## config.mk

```make
export PLATFORM = ihp-sg13g2
export DESIGN_NAME = seq_shift_unit
export DESIGN_NICKNAME = d
export VERILOG_FILES = /design/src/rtl/shift_pkg.sv /design/src/rtl/shift_step.sv /design/src/rtl/seq_shift_unit.sv
export SDC_FILE = /design/constraint.sdc
export NUM_CORES = 1
export LEC_CHECK = 0
export BUFFER_PORTS_ARGS = -buffer_cell sg13g2_buf_2
export CAP_MARGIN = 20
export CORE_ASPECT_RATIO = 0.75
export CORE_UTILIZATION = 51
export CTS_CLUSTER_DIAMETER = 50
export DETAILED_ROUTE_END_ITERATION = 6
export GPL_ROUTABILITY_DRIVEN = 0
export GPL_TIMING_DRIVEN = 0
export MAX_ROUTING_LAYER = Metal4
export PLACE_DENSITY_LB_ADDON = 0.1
export SLEW_MARGIN = 20
export SYNTH_ARGS = -nofsm -noshare
export SYNTH_HDL_FRONTEND = slang
export SYNTH_SLANG_ARGS = --single-unit
```

## constraint.sdc

```tcl
create_clock -name clk -period 1.8 [get_ports clk]
set_input_delay 0.27 -clock clk [delete_from_list [all_inputs] [get_ports clk]]
set_output_delay 0.27 -clock clk [all_outputs]
set_load 0.01 [all_outputs]
```

## src/rtl/shift_pkg.sv

```systemverilog
// Shared encodings for the multi-cycle shifter: operation codes, FSM states and default widths.
package shift_pkg;

  localparam int unsigned SHIFT_WIDTH = 32;
  localparam int unsigned SHIFT_SHW   = 5;

  typedef enum logic [1:0] {
    OP_SLL = 2'b00,
    OP_SRL = 2'b01,
    OP_ROR = 2'b10,
    OP_SRA = 2'b11
  } op_e;

  typedef enum logic [1:0] {
    S_IDLE  = 2'b00,
    S_SHIFT = 2'b01,
    S_DONE  = 2'b10
  } state_e;

endpackage

```

## src/rtl/shift_step.sv

```systemverilog
// Combinational single-bit shift of a WIDTH-bit word, direction and fill chosen by op.
module shift_step
  import shift_pkg::*;
#(
  parameter int unsigned WIDTH = SHIFT_WIDTH
) (
  input  logic [1:0]       op,
  input  logic [WIDTH-1:0] din,
  output logic [WIDTH-1:0] dout_c
);

  always_comb begin
    dout_c = din;
    case (op)
      OP_SLL:  dout_c = {din[WIDTH-2:0], 1'b0};
      OP_SRL:  dout_c = {1'b0, din[WIDTH-1:1]};
      OP_ROR:  dout_c = {din[0], din[WIDTH-1:1]};
      OP_SRA:  dout_c = {din[WIDTH-1], din[WIDTH-1:1]};
      default: dout_c = din;
    endcase
  end

endmodule

```

## src/rtl/seq_shift_unit.sv

```systemverilog
// Multi-cycle variable shifter: one bit per clock under a start/busy/done handshake.
module seq_shift_unit
  import shift_pkg::*;
#(
  parameter int unsigned WIDTH = SHIFT_WIDTH,
  parameter int unsigned SHW   = SHIFT_SHW
) (
  input  logic             clk,
  input  logic             rst,
  input  logic             start,
  input  logic [1:0]       op,
  input  logic [SHW-1:0]   shamt,
  input  logic [WIDTH-1:0] operand,
  output logic             busy,
  output logic             done,
  output logic [WIDTH-1:0] result
);

  state_e           state, state_n;
  logic [SHW-1:0]   cnt, cnt_n;
  logic [WIDTH-1:0] data, data_n, step_c;
  logic [1:0]       op_r, op_n;

  shift_step #(.WIDTH(WIDTH)) u_step (
    .op     (op_r),
    .din    (data),
    .dout_c (step_c)
  );

  // Next-state and datapath selection
  always_comb begin
    state_n = state;
    cnt_n   = cnt;
    data_n  = data;
    op_n    = op_r;
    case (state)
      S_IDLE: begin
        if (start) begin
          data_n  = operand;
          op_n    = op;
          cnt_n   = shamt;
          state_n = (shamt != SHW'(0)) ? S_SHIFT : S_DONE;
        end
      end
      S_SHIFT: begin
        data_n = step_c;
        cnt_n  = cnt - SHW'(1);
        if (cnt == SHW'(1)) state_n = S_DONE;
      end
      S_DONE:  state_n = S_IDLE;
      default: state_n = S_IDLE;
    endcase
  end

  // Outputs decode from the next state so they line up with the state they describe
  always_ff @(posedge clk or posedge rst) begin
    if (rst) begin
      state  <= S_IDLE;
      cnt    <= '0;
      data   <= '0;
      op_r   <= 2'b00;
      busy   <= 1'b0;
      done   <= 1'b0;
      result <= '0;
    end else begin
      state <= state_n;
      cnt   <= cnt_n;
      data  <= data_n;
      op_r  <= op_n;
      busy  <= (state_n == S_SHIFT);
      done  <= (state_n == S_DONE);
      if (state_n == S_DONE) result <= data_n;
    end
  end

endmodule

```

# Yosys cells after proc, flatten, opt, wreduce, memory -nomap -nowiden
# Cells that the tools add are included.
totals:
  elab_cells: 31
  regBits: 75
op_classes:
  add_sub_neg: 1
  n_eq_ne: 8
  muxes: 9
  reduce_logical: 6
op_table:
  columns: ["cell", "count"]
  rows:
  - ["one-hot mux 32 bit (4 select lines)", 1]
  - ["one-hot mux 32 bit (2 select lines)", 1]
  - ["two-way mux 32 bit", 1]
  - ["one-hot mux 5 bit (2 select lines)", 1]
  - ["== test 2 x 1 -> 1 bit, second input constant", 3]
  - ["== test 2 bit, second input constant", 3]
  - ["two-way mux 2 bit", 3]
  - ["== test 5 x 1 -> 1 bit, second input constant", 1]
  - ["two-way mux 5 bit", 1]
  - ["nonzero test 5 bit", 1]
  - ["subtractor 5 x 1 -> 5 bit, second input constant", 1]
  - ["logical NOT 2 bit", 2]
  - ["one-hot mux 2 bit (2 select lines)", 1]
  - ["AND reduction 2 bit", 2]
  - ["!= test 2 bit, second input constant", 1]
  - ["nonzero test 2 bit", 1]

# Depth between registers and ports, before layout
# Gate-level depths: netlist of run 1.
logic_depth:
  word_depth: 5
  mapped_depth: 7

# By module
# A second synthesis of run 1 with hierarchy kept.
hier_totals:
  cells_unflattened: 344
  area_unflattened_um2: 6879.4
modules_own_cells:
  columns: ["mod", "seq_area_each_um2", "area_each_um2", "cells_each", "n_inst"]
  rows:
  - ["seq_shift_unit", 3576.2, 6195.4, 306, 1]
  - ["shift_step", 0.0, 684.0, 38, 1]

# Worst setup path after synthesis of run 1
# OpenSTA, ideal clock, no wires.
synth_path:
  kind: "input-to-reg"
  from: "input start"
  to: "register result[0]"
  n_path_buf: 2
  setup_slack_ns: 0.781
  t_arrival_ns: 0.897
  setup_time_ns: 0.122
  cell_stages: 6
  required_time_ns: 1.678
  path_cell_list: "nor2b_2 and2_1 a22oi_1 buf_4 buf_8 mux2_1"
synth_between:
  elab_chain_cells: 3
  word_cells_on_any_way: 5
  cone_classes: "1 x eq/ne; 4 x mux"
synth_rtl:
  columns: ["item", "line_no", "source"]
  rows:
  - ["from (decl)", "seq_shift_unit.sv:10", "input logic start,"]
  - ["two-way mux 2 bit", "seq_shift_unit.sv:38", "if (start) begin"]
  - ["one-hot mux 2 bit (2 select lines)", "seq_shift_unit.sv:36", "case (state)"]
  - ["== test 2 bit", "seq_shift_unit.sv:72", "if (state_n == S_DONE) result <= data_n;"]
  - ["to (signal assigned)", "seq_shift_unit.sv:72", null]
  - ["to (decl)", "seq_shift_unit.sv:16", "output logic [WIDTH-1:0] result"]
# Several ways; a longest one is shown, not always the timed one.
# A chain may end at the register's enable or synchronous reset.

# Worst setup path after layout of run 1
layout_path:
  from: "register state[0]"
  to: "register result[23]"
layout_between:
  word_cells_on_any_way: 7
  cone_classes: "2 x eq/ne; 4 x mux; 1 x reduce/logical"
layout_lines:
  columns: ["item", "line_no", "source"]
  rows:
  - ["from (decl)", "seq_shift_unit.sv:19", "state_e state, state_n;"]
  - ["from (signal assigned)", "seq_shift_unit.sv:66", "state <= state_n;"]
  - ["== test 2 x 1 -> 1 bit / logical NOT 2 bit (equally long branches)", "seq_shift_unit.sv:36", null]
  - ["one-hot mux 32 bit (2 select lines) (*)", "seq_shift_unit.sv:36", null]
  - ["named net data_n[23]", "seq_shift_unit.sv:21", "logic [WIDTH-1:0] data, data_n, step_c;"]
# The timed path passes the listed nets; every way through them passes the cells marked *.

==> run_results.csv, run 1 <==
group,metric,value,unit
timing,slew_viol_final,0,
synth,ys_warn_count,1,
critical_path,cpLargestDelayFamily,"buffers and inverters",
layout,drive_gt1_frac,0.232,
route,drtIter0Drc,174,
critical_path,path_class,"flop to flop",
synth,synth_nets,415,
clock_network,cts.reportedPaths.clkPinSlew,0.03,ns
power,ir_drop,6.23,mV
critical_path,crit_buf_inv,4,
power,powerDensity,837,nW/um^2
route,wl_metal2,7.36,mm
critical_path,start_kind,"flop",
floorplanning,start_util,0.531,
layout,area_growth,19.5,%
synth,yosysUniqueCellTypes,28,
layout,final_cell_mix,"buf_2, dfrbpq_1, mux2_1, inv_1",
layout,fin_util,0.634,
global_routing,grt_pass1_vias,3428,
layout,regArea,3580,sq um
route,wire_per_inst,28.5,microns
clock_network,cts.sinks,73,
layout,n_antenna_cell,0,
layout,multi_input_area,2920,sq um
clock_network,post_cts_resized,0,
clock_network,clockRootBuffer,"buf_4",
synth,avgSynthCellArea,18.9,sq um
timing,worst_pin_slew,0.255,ns
timing,setup_viol,0,
layout,fin_nets,545,
critical_path,cpMaxStageDelayCell,"dfrbpq_1",
synth,ys_seq_area_frac,0.508,
critical_path,worst-path-max-fanout,8,
placed_design,post-dp-hpwl,11.3,mm
critical_path,cpMostUsedCell,"buf_1",
clock_network,cts_tree,"built",
route,drtAntennaViolNets,0,
global_routing,grt_pass1_wl,22.3,mm
timing,fin_crit,1.48,ns
synth,ys_ff_latch,73,
global_routing,antenna_found_initial,0,
floorplanning,die_h,137,microns
synth,netlist_instances,373,
outcome,status,"finished, violations left",
route,wirelength,14.5,mm
synth,synth_ff_type,"dfrbpq_1",
flow_run,cap_violations,0,
layout,fillerInstances,677,
floorplanning,num_rows,26,
hold_path,hold_class,"input pin to flop",
critical_path,required,2.02,ns
floorplanning,die_x,171,microns
critical_path,slowest_delay,0.22,ns
route,drt-pass1-iter-count,5,
critical_path,path_cells,"buf_4 -> buf_1 -> nor2_2 -> buf_2 -> buf_1 -> a221oi_1 -> o21ai_1 -> mux2_1",
route,top_layer,"Metal4",
global_routing,grt_overflow,0,
timing,finalCritPeriodShare,0.824,
critical_path,crit_arrival,1.70,ns
timing,finalClockSkew,0.00763,ns
route,metal4_length,182,microns
global_routing,grt_max_degree,17,
clock_network,clk_latency,0.34,ns
placed_design,numPlacedInstances,484,
timing,relSlewSlack,0.898,
timing,rsz0062_at_grt,"false",
clock_network,cts_buffer_depth,2,
synth,syn_area,7030,sq um
global_routing,grt_usage,0.121,
timing,drv_fanout,1,
route,vias_per_cell,6.15,
timing,setup_ws,0.318,ns
route,drc_errors,0,
floorplanning,dieArea,23300,sq um
route,wl_metal3,6.94,mm
placed_design,io_buffers,75,
route,route.vias.total,3123,
floorplanning,fp.coreArea,13300,sq um
clock_network,postCtsSetupBuffers,0,
floorplanning,io_pins,76,
layout,final_common_cell,"buf_2",
floorplanning,tap_cells,0,
layout,instances_no_fill,508,
clock_network,numCtsBuffers,17,
clock_network,htreeDepth,4,
outcome,violations,"fanout limit",
timing,timing.setup.tns,0,ns
clock_network,postCtsHoldBufs,0,
placed_design,dp_slack,0.210,ns
power,p_leak,360,nW
timing,hold_viol_final,0,
critical_path,crit_path_end_kind,"flop",
timing,max_clock_freq,675,MHz
[worst min-delay path: cells and delay by family]
| kind | cells | cell delay, ns |
|---|---|---|
| and+or+nand+nor | 1 | 0.03 |
| AOI/OAI and AO/OA | 1 | 0.04 |
| buffers and inverters | 1 | 0.06 |
[per-layer routing]
metal | vias to the layer above | global-route usage
Metal3 | 50 | 0.149
Metal5 | - | -
Metal1 | 1632 | -
Metal4 | 0 | 0.000808
Metal2 | 1441 | 0.204
[cell families after synthesis]
| logic type | count (synthesis) | share of synthesized area |
|---|---|---|
| buffers and inverters | 66 | 0.0771 |
| multiplexers | 65 | 0.168 |
| AND/OR/NAND/NOR | 88 | 0.117 |
| flip-flops | 73 | 0.508 |
| AO/OA/AOI/OAI | 81 | 0.130 |
[registers in the layout, summed over array words and instances (netlist names)]
| register | flops |
|---|---|
| op_r | 2 |
| state | 1 |
| data | 32 |
| result | 32 |
| cnt | 5 |
| done | 1 |
[cell usage after synthesis (all sizes together) (2+ instances only)]
cell    number  share of area
a22oi        5         0.0077
or2          2         0.0026
nor4         2         0.0046
and2        33          0.043
inv         40          0.031
nand2        3         0.0031
o21ai       41          0.053
nand2b       2         0.0026
dfrbpq      73           0.51
a21oi        3         0.0039
mux2        65           0.17
nand3        2         0.0026
buf         26          0.046
a221oi      31          0.064
nor2         5         0.0062
nor2b       35          0.046
[metrics by stage]
step	power, W	area, sq um	hold WS (ns)
after floorplan	0.00513	7030	0.278
after global placement	0.00579	7710	0.298
after detailed placement	0.00593	7980	0.306
after CTS	0.00706	8410	0.109
after global routing	0.00741	8410	0.0885
final	0.00704	8410	0.111
[cell type report]
type,instances,share of cell area
sequential,73,0.425
multi-input combinational,234,0.347
clock inverter,7,0.00453
inverter,40,0.0261
clock buffer,17,0.0466
buffer,26,0.0384
timing repair buffer,111,0.112
[power breakdown]
group / switching [W] / total (W) / internal, W
registers: 0.000297 / 0.00356 / 0.00327
clock network: 0.000444 / 0.00113 / 0.000682
logic: 0.00115 / 0.00235 / 0.00120
[final timing paths]
| check | start | endpoint | slack, ns | cells after the start |
|---|---|---|---|---|
| max | state[0] | result[23] | 0.32 | 8 |
| min | op[0] | op_r[0] | 0.11 | 3 |
| max reg2reg | state[0] | result[23] | 0.32 | 8 |
| min reg2reg | result[29] | result[29] | 0.31 | 1 |
| max in group asynchronous | rst | done | 0.69 | 6 |
| min in group asynchronous | rst | result[6] | 0.42 | 4 |
(Power assumes the default switching activity.)
==> run 2: changes to the inputs <==
==> constraint.sdc (replaced) <==
create_clock -name clk -period 1.3 [get_ports clk]
set_input_delay 0.195 -clock clk [delete_from_list [all_inputs] [get_ports clk]]
set_output_delay 0.195 -clock clk [all_outputs]
set_load 0.01 [all_outputs]
==> run 2 against run 1 <==
The flow still finishes with violations (fanout limit); worst setup slack worse by 0.23 ns; critical path type unchanged; first-iteration DRC count down 28%; maximum frequency up 22%; global-route usage down 0.21 points; die area unchanged; sequential share of layout area down 0.72 points; sequential power up 38%; via count up 0.80%; largest power group unchanged; register-to-register slack worse by 0.23 ns; worst hold slack worse by 0.078 ns.
==> run_results.csv, run 2 (synthesized netlist as in run 1, its figures left out) <==
group,metric,value,unit
outcome,status,"finished, violations left",
outcome,violations,"fanout limit",
floorplanning,tap_cells,0,
layout,n_antenna_cell,0,
layout,final_cell_mix,"buf_2, dfrbpq_1, mux2_1, inv_1, o21ai_1",
power,powerDensity,1160,nW/um^2
hold_path,hold_end,"op_r[0]",
clock_network,cts_tree,"built",
route,vias_per_cell,6.10,
global_routing,grt_pass1_wl,21.9,mm
route,route.vias.total,3148,
global_routing,antenna_found_initial,0,
placed_design,post-dp-hpwl,11.0,mm
clock_network,numCtsBuffers,17,
route,drtIter0Drc,125,
floorplanning,io_pins,76,
timing,max_clock_freq,822,MHz
global_routing,grt_max_degree,17,
global_routing,grt_overflow,0,
global_routing,grt_usage,0.119,
critical_path,path_class,"flop to flop",
critical_path,crit_arrival,1.43,ns
timing,timing.setup.tns,0,ns
placed_design,io_buffers,75,
timing,holdWs,0.0334,ns
timing,slew_viol_final,0,
layout,area_growth,21.6,%
critical_path,worst-path-max-fanout,8,
layout,drive_gt1_frac,0.269,
power,ir_drop,16.7,mV
timing,finalClockSkew,0.00434,ns
critical_path,cpLargestDelayFamily,"buffers and inverters",
route,wire_per_inst,27.6,microns
flow_run,cap_violations,0,
critical_path,required,1.52,ns
layout,regArea,3580,sq um
route,wirelength,14.2,mm
critical_path,crit_path_end_kind,"flop",
timing,hold_viol_final,0,
global_routing,grt_pass1_vias,3403,
clock_network,cts_buffer_depth,2,
critical_path,cpMostUsedCell,"buf_8",
power,p_leak,356,nW
layout,fillerInstances,650,
critical_path,slowest_delay,0.20,ns
critical_path,ff2ff_setup_slack,0.08,ns
floorplanning,dieArea,23300,sq um
route,metal4_length,357,microns
layout,final_common_cell,"buf_2",
hold_path,hp-start,"op[0]",
route,drc_errors,0,
critical_path,crit_buf_inv,5,
layout,multi_input_area,2920,sq um
timing,setup_viol,0,
critical_path,timing.rr.start,"done",
route,drtAntennaViolNets,0,
timing,worst_pin_slew,0.244,ns
clock_network,postCtsHoldBufs,0,
timing,relSlewSlack,0.903,
timing,fin_crit,1.22,ns
critical_path,ff2ff_path_depth,8,
floorplanning,fp.coreArea,13300,sq um
floorplanning,start_util,0.531,
clock_network,htreeDepth,4,
critical_path,path_cells,"buf_8 -> inv_2 -> and2_1 -> a22oi_1 -> buf_8 -> buf_8 -> buf_2 -> mux2_1",
floorplanning,num_rows,26,
clock_network,clockRootBuffer,"buf_4",
layout,fin_nets,553,
floorplanning,die_h,137,microns
clock_network,cts.sinks,73,
critical_path,timing.rr.end,"result[11]",
layout,top_regs,"data x32, result x32, cnt x5",
timing,finalCritPeriodShare,0.936,
floorplanning,die_x,171,microns
route,drt-pass1-iter-count,4,
route,wl_metal2,6.96,mm
critical_path,cpMaxStageDelayCell,"dfrbpq_1",
clock_network,clk_latency,0.33,ns
hold_path,hold_class,"input pin to flop",
clock_network,cts.reportedPaths.clkPinSlew,0.03,ns
hold_path,whs_path_depth,3,
critical_path,start_kind,"flop",
layout,fin_util,0.645,
route,wl_metal3,6.90,mm
placed_design,post_dp_cell_area,7980,sq um
layout,design_area,8550,sq um
timing,drv_fanout,1,
## run 2: worst max-delay path by stage
stage | endpoint | start | slack [ns] | depth (start not counted)
floorplan | cnt[0] | rst | 0.26 | 1
global placement | data[3] | rst | -0.07 | 2
detailed placement | result[13] | start | -0.19 | 9
CTS | result[9] | done | 0.007 | 9
global route | result[26] | state[0] | -0.001 | 8
finish | result[11] | done | 0.08 | 8
## run 2: layer usage
layer   GRT usage  vias up  part of all wire
Metal5          -        -                 0
Metal4   0.000808        0             0.025
Metal3      0.150       67              0.49
Metal2      0.196     1437              0.49
Metal1          -     1644                 -
## run 2: layout make-up
| class | count | share of cell area |
|---|---|---|
| sequential | 73 | 0.418 |
| clock inverter | 7 | 0.00445 |
| clock buffer | 17 | 0.0458 |
| timing repair buffer | 119 | 0.126 |
| buffer | 26 | 0.0388 |
| inverter | 40 | 0.0259 |
| multi-input combinational | 234 | 0.341 |
## run 2: timing repair
| item | in CTS | in global routing |
|---|---|---|
| resized for setup | 13 | 14 |
| pin swaps | 7 | 4 |
| setup buffers | 3 | 5 |
| endpoints found under the setup margin | 45 | 35 |
## run 2: worst min-delay path: stages
cell     delay [ns]
buf_2          0.06
nand2_1        0.03
o21ai_1        0.04
## run 2: report_power, final
part	switching, W	internal, W
registers	0.000408	0.00453
clock network	0.000619	0.000943
logic	0.00161	0.00178
total	0.00264	0.00725
## run 2: per-stage QoR
step	setup slack [ns]	std cells	power, W
detailed placement	-0.195	484	0.00820
global route	-0.000997	516	0.0104
CTS	0.00666	511	0.00984
finish	0.0831	516	0.00989
floorplan	0.263	373	0.00710
global placement	-0.0686	448	0.00800
==> run 3: changes to the inputs <==
--- a/config.mk
+++ b/config.mk
@@ -5,10 +5,11 @@
 export SDC_FILE = /design/constraint.sdc
 export NUM_CORES = 1
 export LEC_CHECK = 0
+export ABC_AREA = 1
 export BUFFER_PORTS_ARGS = -buffer_cell sg13g2_buf_2
 export CAP_MARGIN = 20
 export CORE_ASPECT_RATIO = 0.75
-export CORE_UTILIZATION = 51
+export CORE_UTILIZATION = 50
 export CTS_CLUSTER_DIAMETER = 50
 export DETAILED_ROUTE_END_ITERATION = 6
 export GPL_ROUTABILITY_DRIVEN = 0
==> run 3 against run 2 <==
The flow still finishes with violations (fanout limit); sequential cell count unchanged; worst setup slack better by 0.022 ns; first-iteration DRC count up 74%; critical path depth up 2; synthesized cell count up 19%; global-route usage up 0.93 points; design area down 4.8%; via count up 7.9%; combinational power down 3%; routed wire length up 5.0%; highest routed layer unchanged; final cell count up 13%; utilization down 2.0 points.
==> run_results.csv, run 3 <==
group,metric,value,unit
outcome,status,"finished, violations left",
outcome,violations,"fanout limit",
route,vias_per_cell,5.82,
global_routing,grt_pass1_wl,23.3,mm
critical_path,path_cells,"inv_1 -> nand2_1 -> nand2_2 -> inv_2 -> buf_2 -> buf_2 -> a21oi_1 -> nand2_1 -> nand2_1 -> nand2_1",
floorplanning,num_rows,26,
global_routing,grt_util_metal3,0.151,
placed_design,numPlacedInstances,555,
clock_network,cts.reportedPaths.clkPinSlew,0.03,ns
layout,area_growth,22.6,%
timing,finalCritPeriodShare,0.919,
synth,syn_area,6640,sq um
power,ir_drop,50.8,mV
flow_run,cap_violations,0,
critical_path,slowest_delay,0.21,ns
synth,synth.area.top_cells,"dfrbpq_1, nand2_1, nand3_1",
synth,netlist_instances,443,
global_routing,grt_usage,0.128,
critical_path,worst-path-max-fanout,8,
synth,avgSynthCellArea,15.0,sq um
route,drt-pass1-iter-count,4,
hold_path,hold_end,"op_r[0]",
layout,fin_util,0.626,
route,wirelength,14.9,mm
route,wire_per_inst,25.6,microns
layout,drive_gt1_frac,0.231,
synth,synth_ff_type,"dfrbpq_1",
synth,synth_area_leader_cell,"dfrbpq_1",
global_routing,grt_busiest_layer,"Metal2",
critical_path,cpMaxStageDelayCell,"dfrbpq_1",
clock_network,numCtsBuffers,17,
global_routing,grt_max_degree,17,
global_routing,grt_overflow,0,
timing,relSlewSlack,0.899,
clock_network,cts_tree,"built",
timing,hold_viol_final,0,
critical_path,ff2ff_path_depth,10,
hold_path,hold_class,"input pin to flop",
timing,timing.setup.tns,0,ns
synth,ys_top_cells_by_count,"nand2_1, dfrbpq_1, nand3_1",
synth,ys_ff_latch,73,
layout,final_cell_mix,"nand2_1, buf_2, dfrbpq_1, nand3_1, a21oi_1",
floorplanning,fp.coreArea,13000,sq um
critical_path,timing.rr.start,"done",
synth,yosysTopAreaCellShare,0.538,
timing,finalClockSkew,0.00284,ns
power,p_leak,348,nW
synth,ys_seq_area_frac,0.538,
timing,max_clock_freq,837,MHz
clock_network,htreeDepth,4,
synth,ys_warn_count,1,
clock_network,postCtsHoldBufs,0,
layout,n_antenna_cell,0,
route,drc_errors,0,
floorplanning,die_x,168,microns
clock_network,clk_latency,0.33,ns
floorplanning,die_h,135,microns
critical_path,timing.rr.end,"result[29]",
synth,yosysUniqueCellTypes,21,
placed_design,io_buffers,75,
floorplanning,tap_cells,0,
critical_path,crit_path_end_kind,"flop",
critical_path,start_kind,"flop",
placed_design,post-dp-hpwl,11.7,mm
critical_path,required,1.51,ns
timing,setup_viol,0,
timing,fin_crit,1.19,ns
route,drtIter0Drc,217,
route,route.vias.total,3398,
global_routing,gr-usage-metal4,0,
layout,fillerInstances,734,
placed_design,post_dp_cell_area,7590,sq um
critical_path,ff2ff_setup_slack,0.11,ns
layout,final_common_cell,"nand2_1",
layout,fin_nets,621,
layout,instances_no_fill,584,
clock_network,cts.sinks,73,
critical_path,cpMostUsedCell,"nand2_1",
layout,design_area,8140,sq um
global_routing,grt_pass1_vias,3593,
power,powerDensity,1220,nW/um^2
floorplanning,dieArea,22700,sq um
layout,top_regs,"data x32, result x32, cnt x5",
critical_path,path_class,"flop to flop",
synth,yosysMostFrequentCell,"nand2_1",
floorplanning,start_util,0.510,
hold_path,whs_path_depth,2,
floorplanning,io_pins,76,
timing,worst_pin_slew,0.254,ns
hold_path,hp-start,"op[0]",
timing,slew_viol_final,0,
timing,drv_fanout,1,
global_routing,grtUsagemetal2,0.226,
global_routing,antenna_found_initial,0,
clock_network,clockRootBuffer,"buf_4",
synth,synth_nets,485,
route,drtAntennaViolNets,0,
clock_network,cts_buffer_depth,2,
power,totalPowerFinal,0.00993,W
critical_path,crit_arrival,1.41,ns
-- run 3: cell count changes in the layout (fill, tap and decap cells not counted), moves of 17 or more --
cell	delta
nand2_1	+128
and2_1	-31
a21oi_1	+37
o21ai_1	-17
nand3_1	+57
mux2_1	-63
a221oi_1	-31
-- run 3: cell families after synthesis --
group | Yosys count | share of synthesized area
simple gates | 245 | 0.298
mux | 2 | 0.00546
flops | 73 | 0.538
xor+xnor | 2 | 0.00437
buf+inv | 54 | 0.0612
compound gates | 67 | 0.0923
-- run 3: metal layers --
layer   vias up  routed length [microns]
Metal3       57                     6970
Metal5        -                        0
Metal2     1573                     7670
Metal4        0                      292
Metal1     1768                        -
-- run 3: report_power, final --
| part | total [W] | internal (W) | switching (W) |
|---|---|---|---|
| Sequential | 0.00509 | 0.00464 | 0.000451 |
| Clock | 0.00155 | 0.000943 | 0.000606 |
| Combinational | 0.00329 | 0.00138 | 0.00191 |
-- run 3: through the flow --
stage | setup WS, ns | hold slack (ns)
3_3_place_gp | -0.105 | 0.284
4_1_cts | 0.00391 | 0.0412
6_report | 0.105 | 0.0546
3_5_place_dp | -0.154 | 0.282
2_1_floorplan | 0.263 | 0.268
5_1_grt | -0.00456 | 0.0291
-- run 3: how the worst max path moves through the flow --
stage	startpoint	to	slack, ns	cells after the start
after floorplan	rst	cnt[0]	0.26	1
after global placement	rst	result[4]	-0.10	2
after detailed placement	start	result[23]	-0.15	11
after CTS	done	result[10]	0.004	9
after global routing	done	result[30]	-0.005	10
final	done	result[29]	0.11	10
-- run 3: timing repair --
| item | in CTS | in global routing |
|---|---|---|
| endpoints found under the hold margin | 0 | 0 |
| pin swaps | 1 | 2 |
| setup endpoints to repair | 30 | 37 |
| setup buffers | 3 | 2 |
| resized for setup | 8 | 20 |
-- run 3: area by class of cell --
type                    instances  area [sq um]  area share
plain buffers                  26           254      0.0312
repair buffers                117          1040       0.128
flip-flops and latches         73          3580       0.439
inverters                      28           161      0.0198
clock buffers                  17           392      0.0481
clock inverters                 7          38.1     0.00468
multi-input cells             316          2680       0.329
-- run 3: worst max-delay path, delay by kind of cell (launching register included) --
kind | cells | cell delay, ns
AO/OA/AOI/OAI | 1 | 0.10
buffers and inverters | 4 | 0.38
flip-flops | 1 | 0.21
AND/OR/NAND/NOR | 5 | 0.41
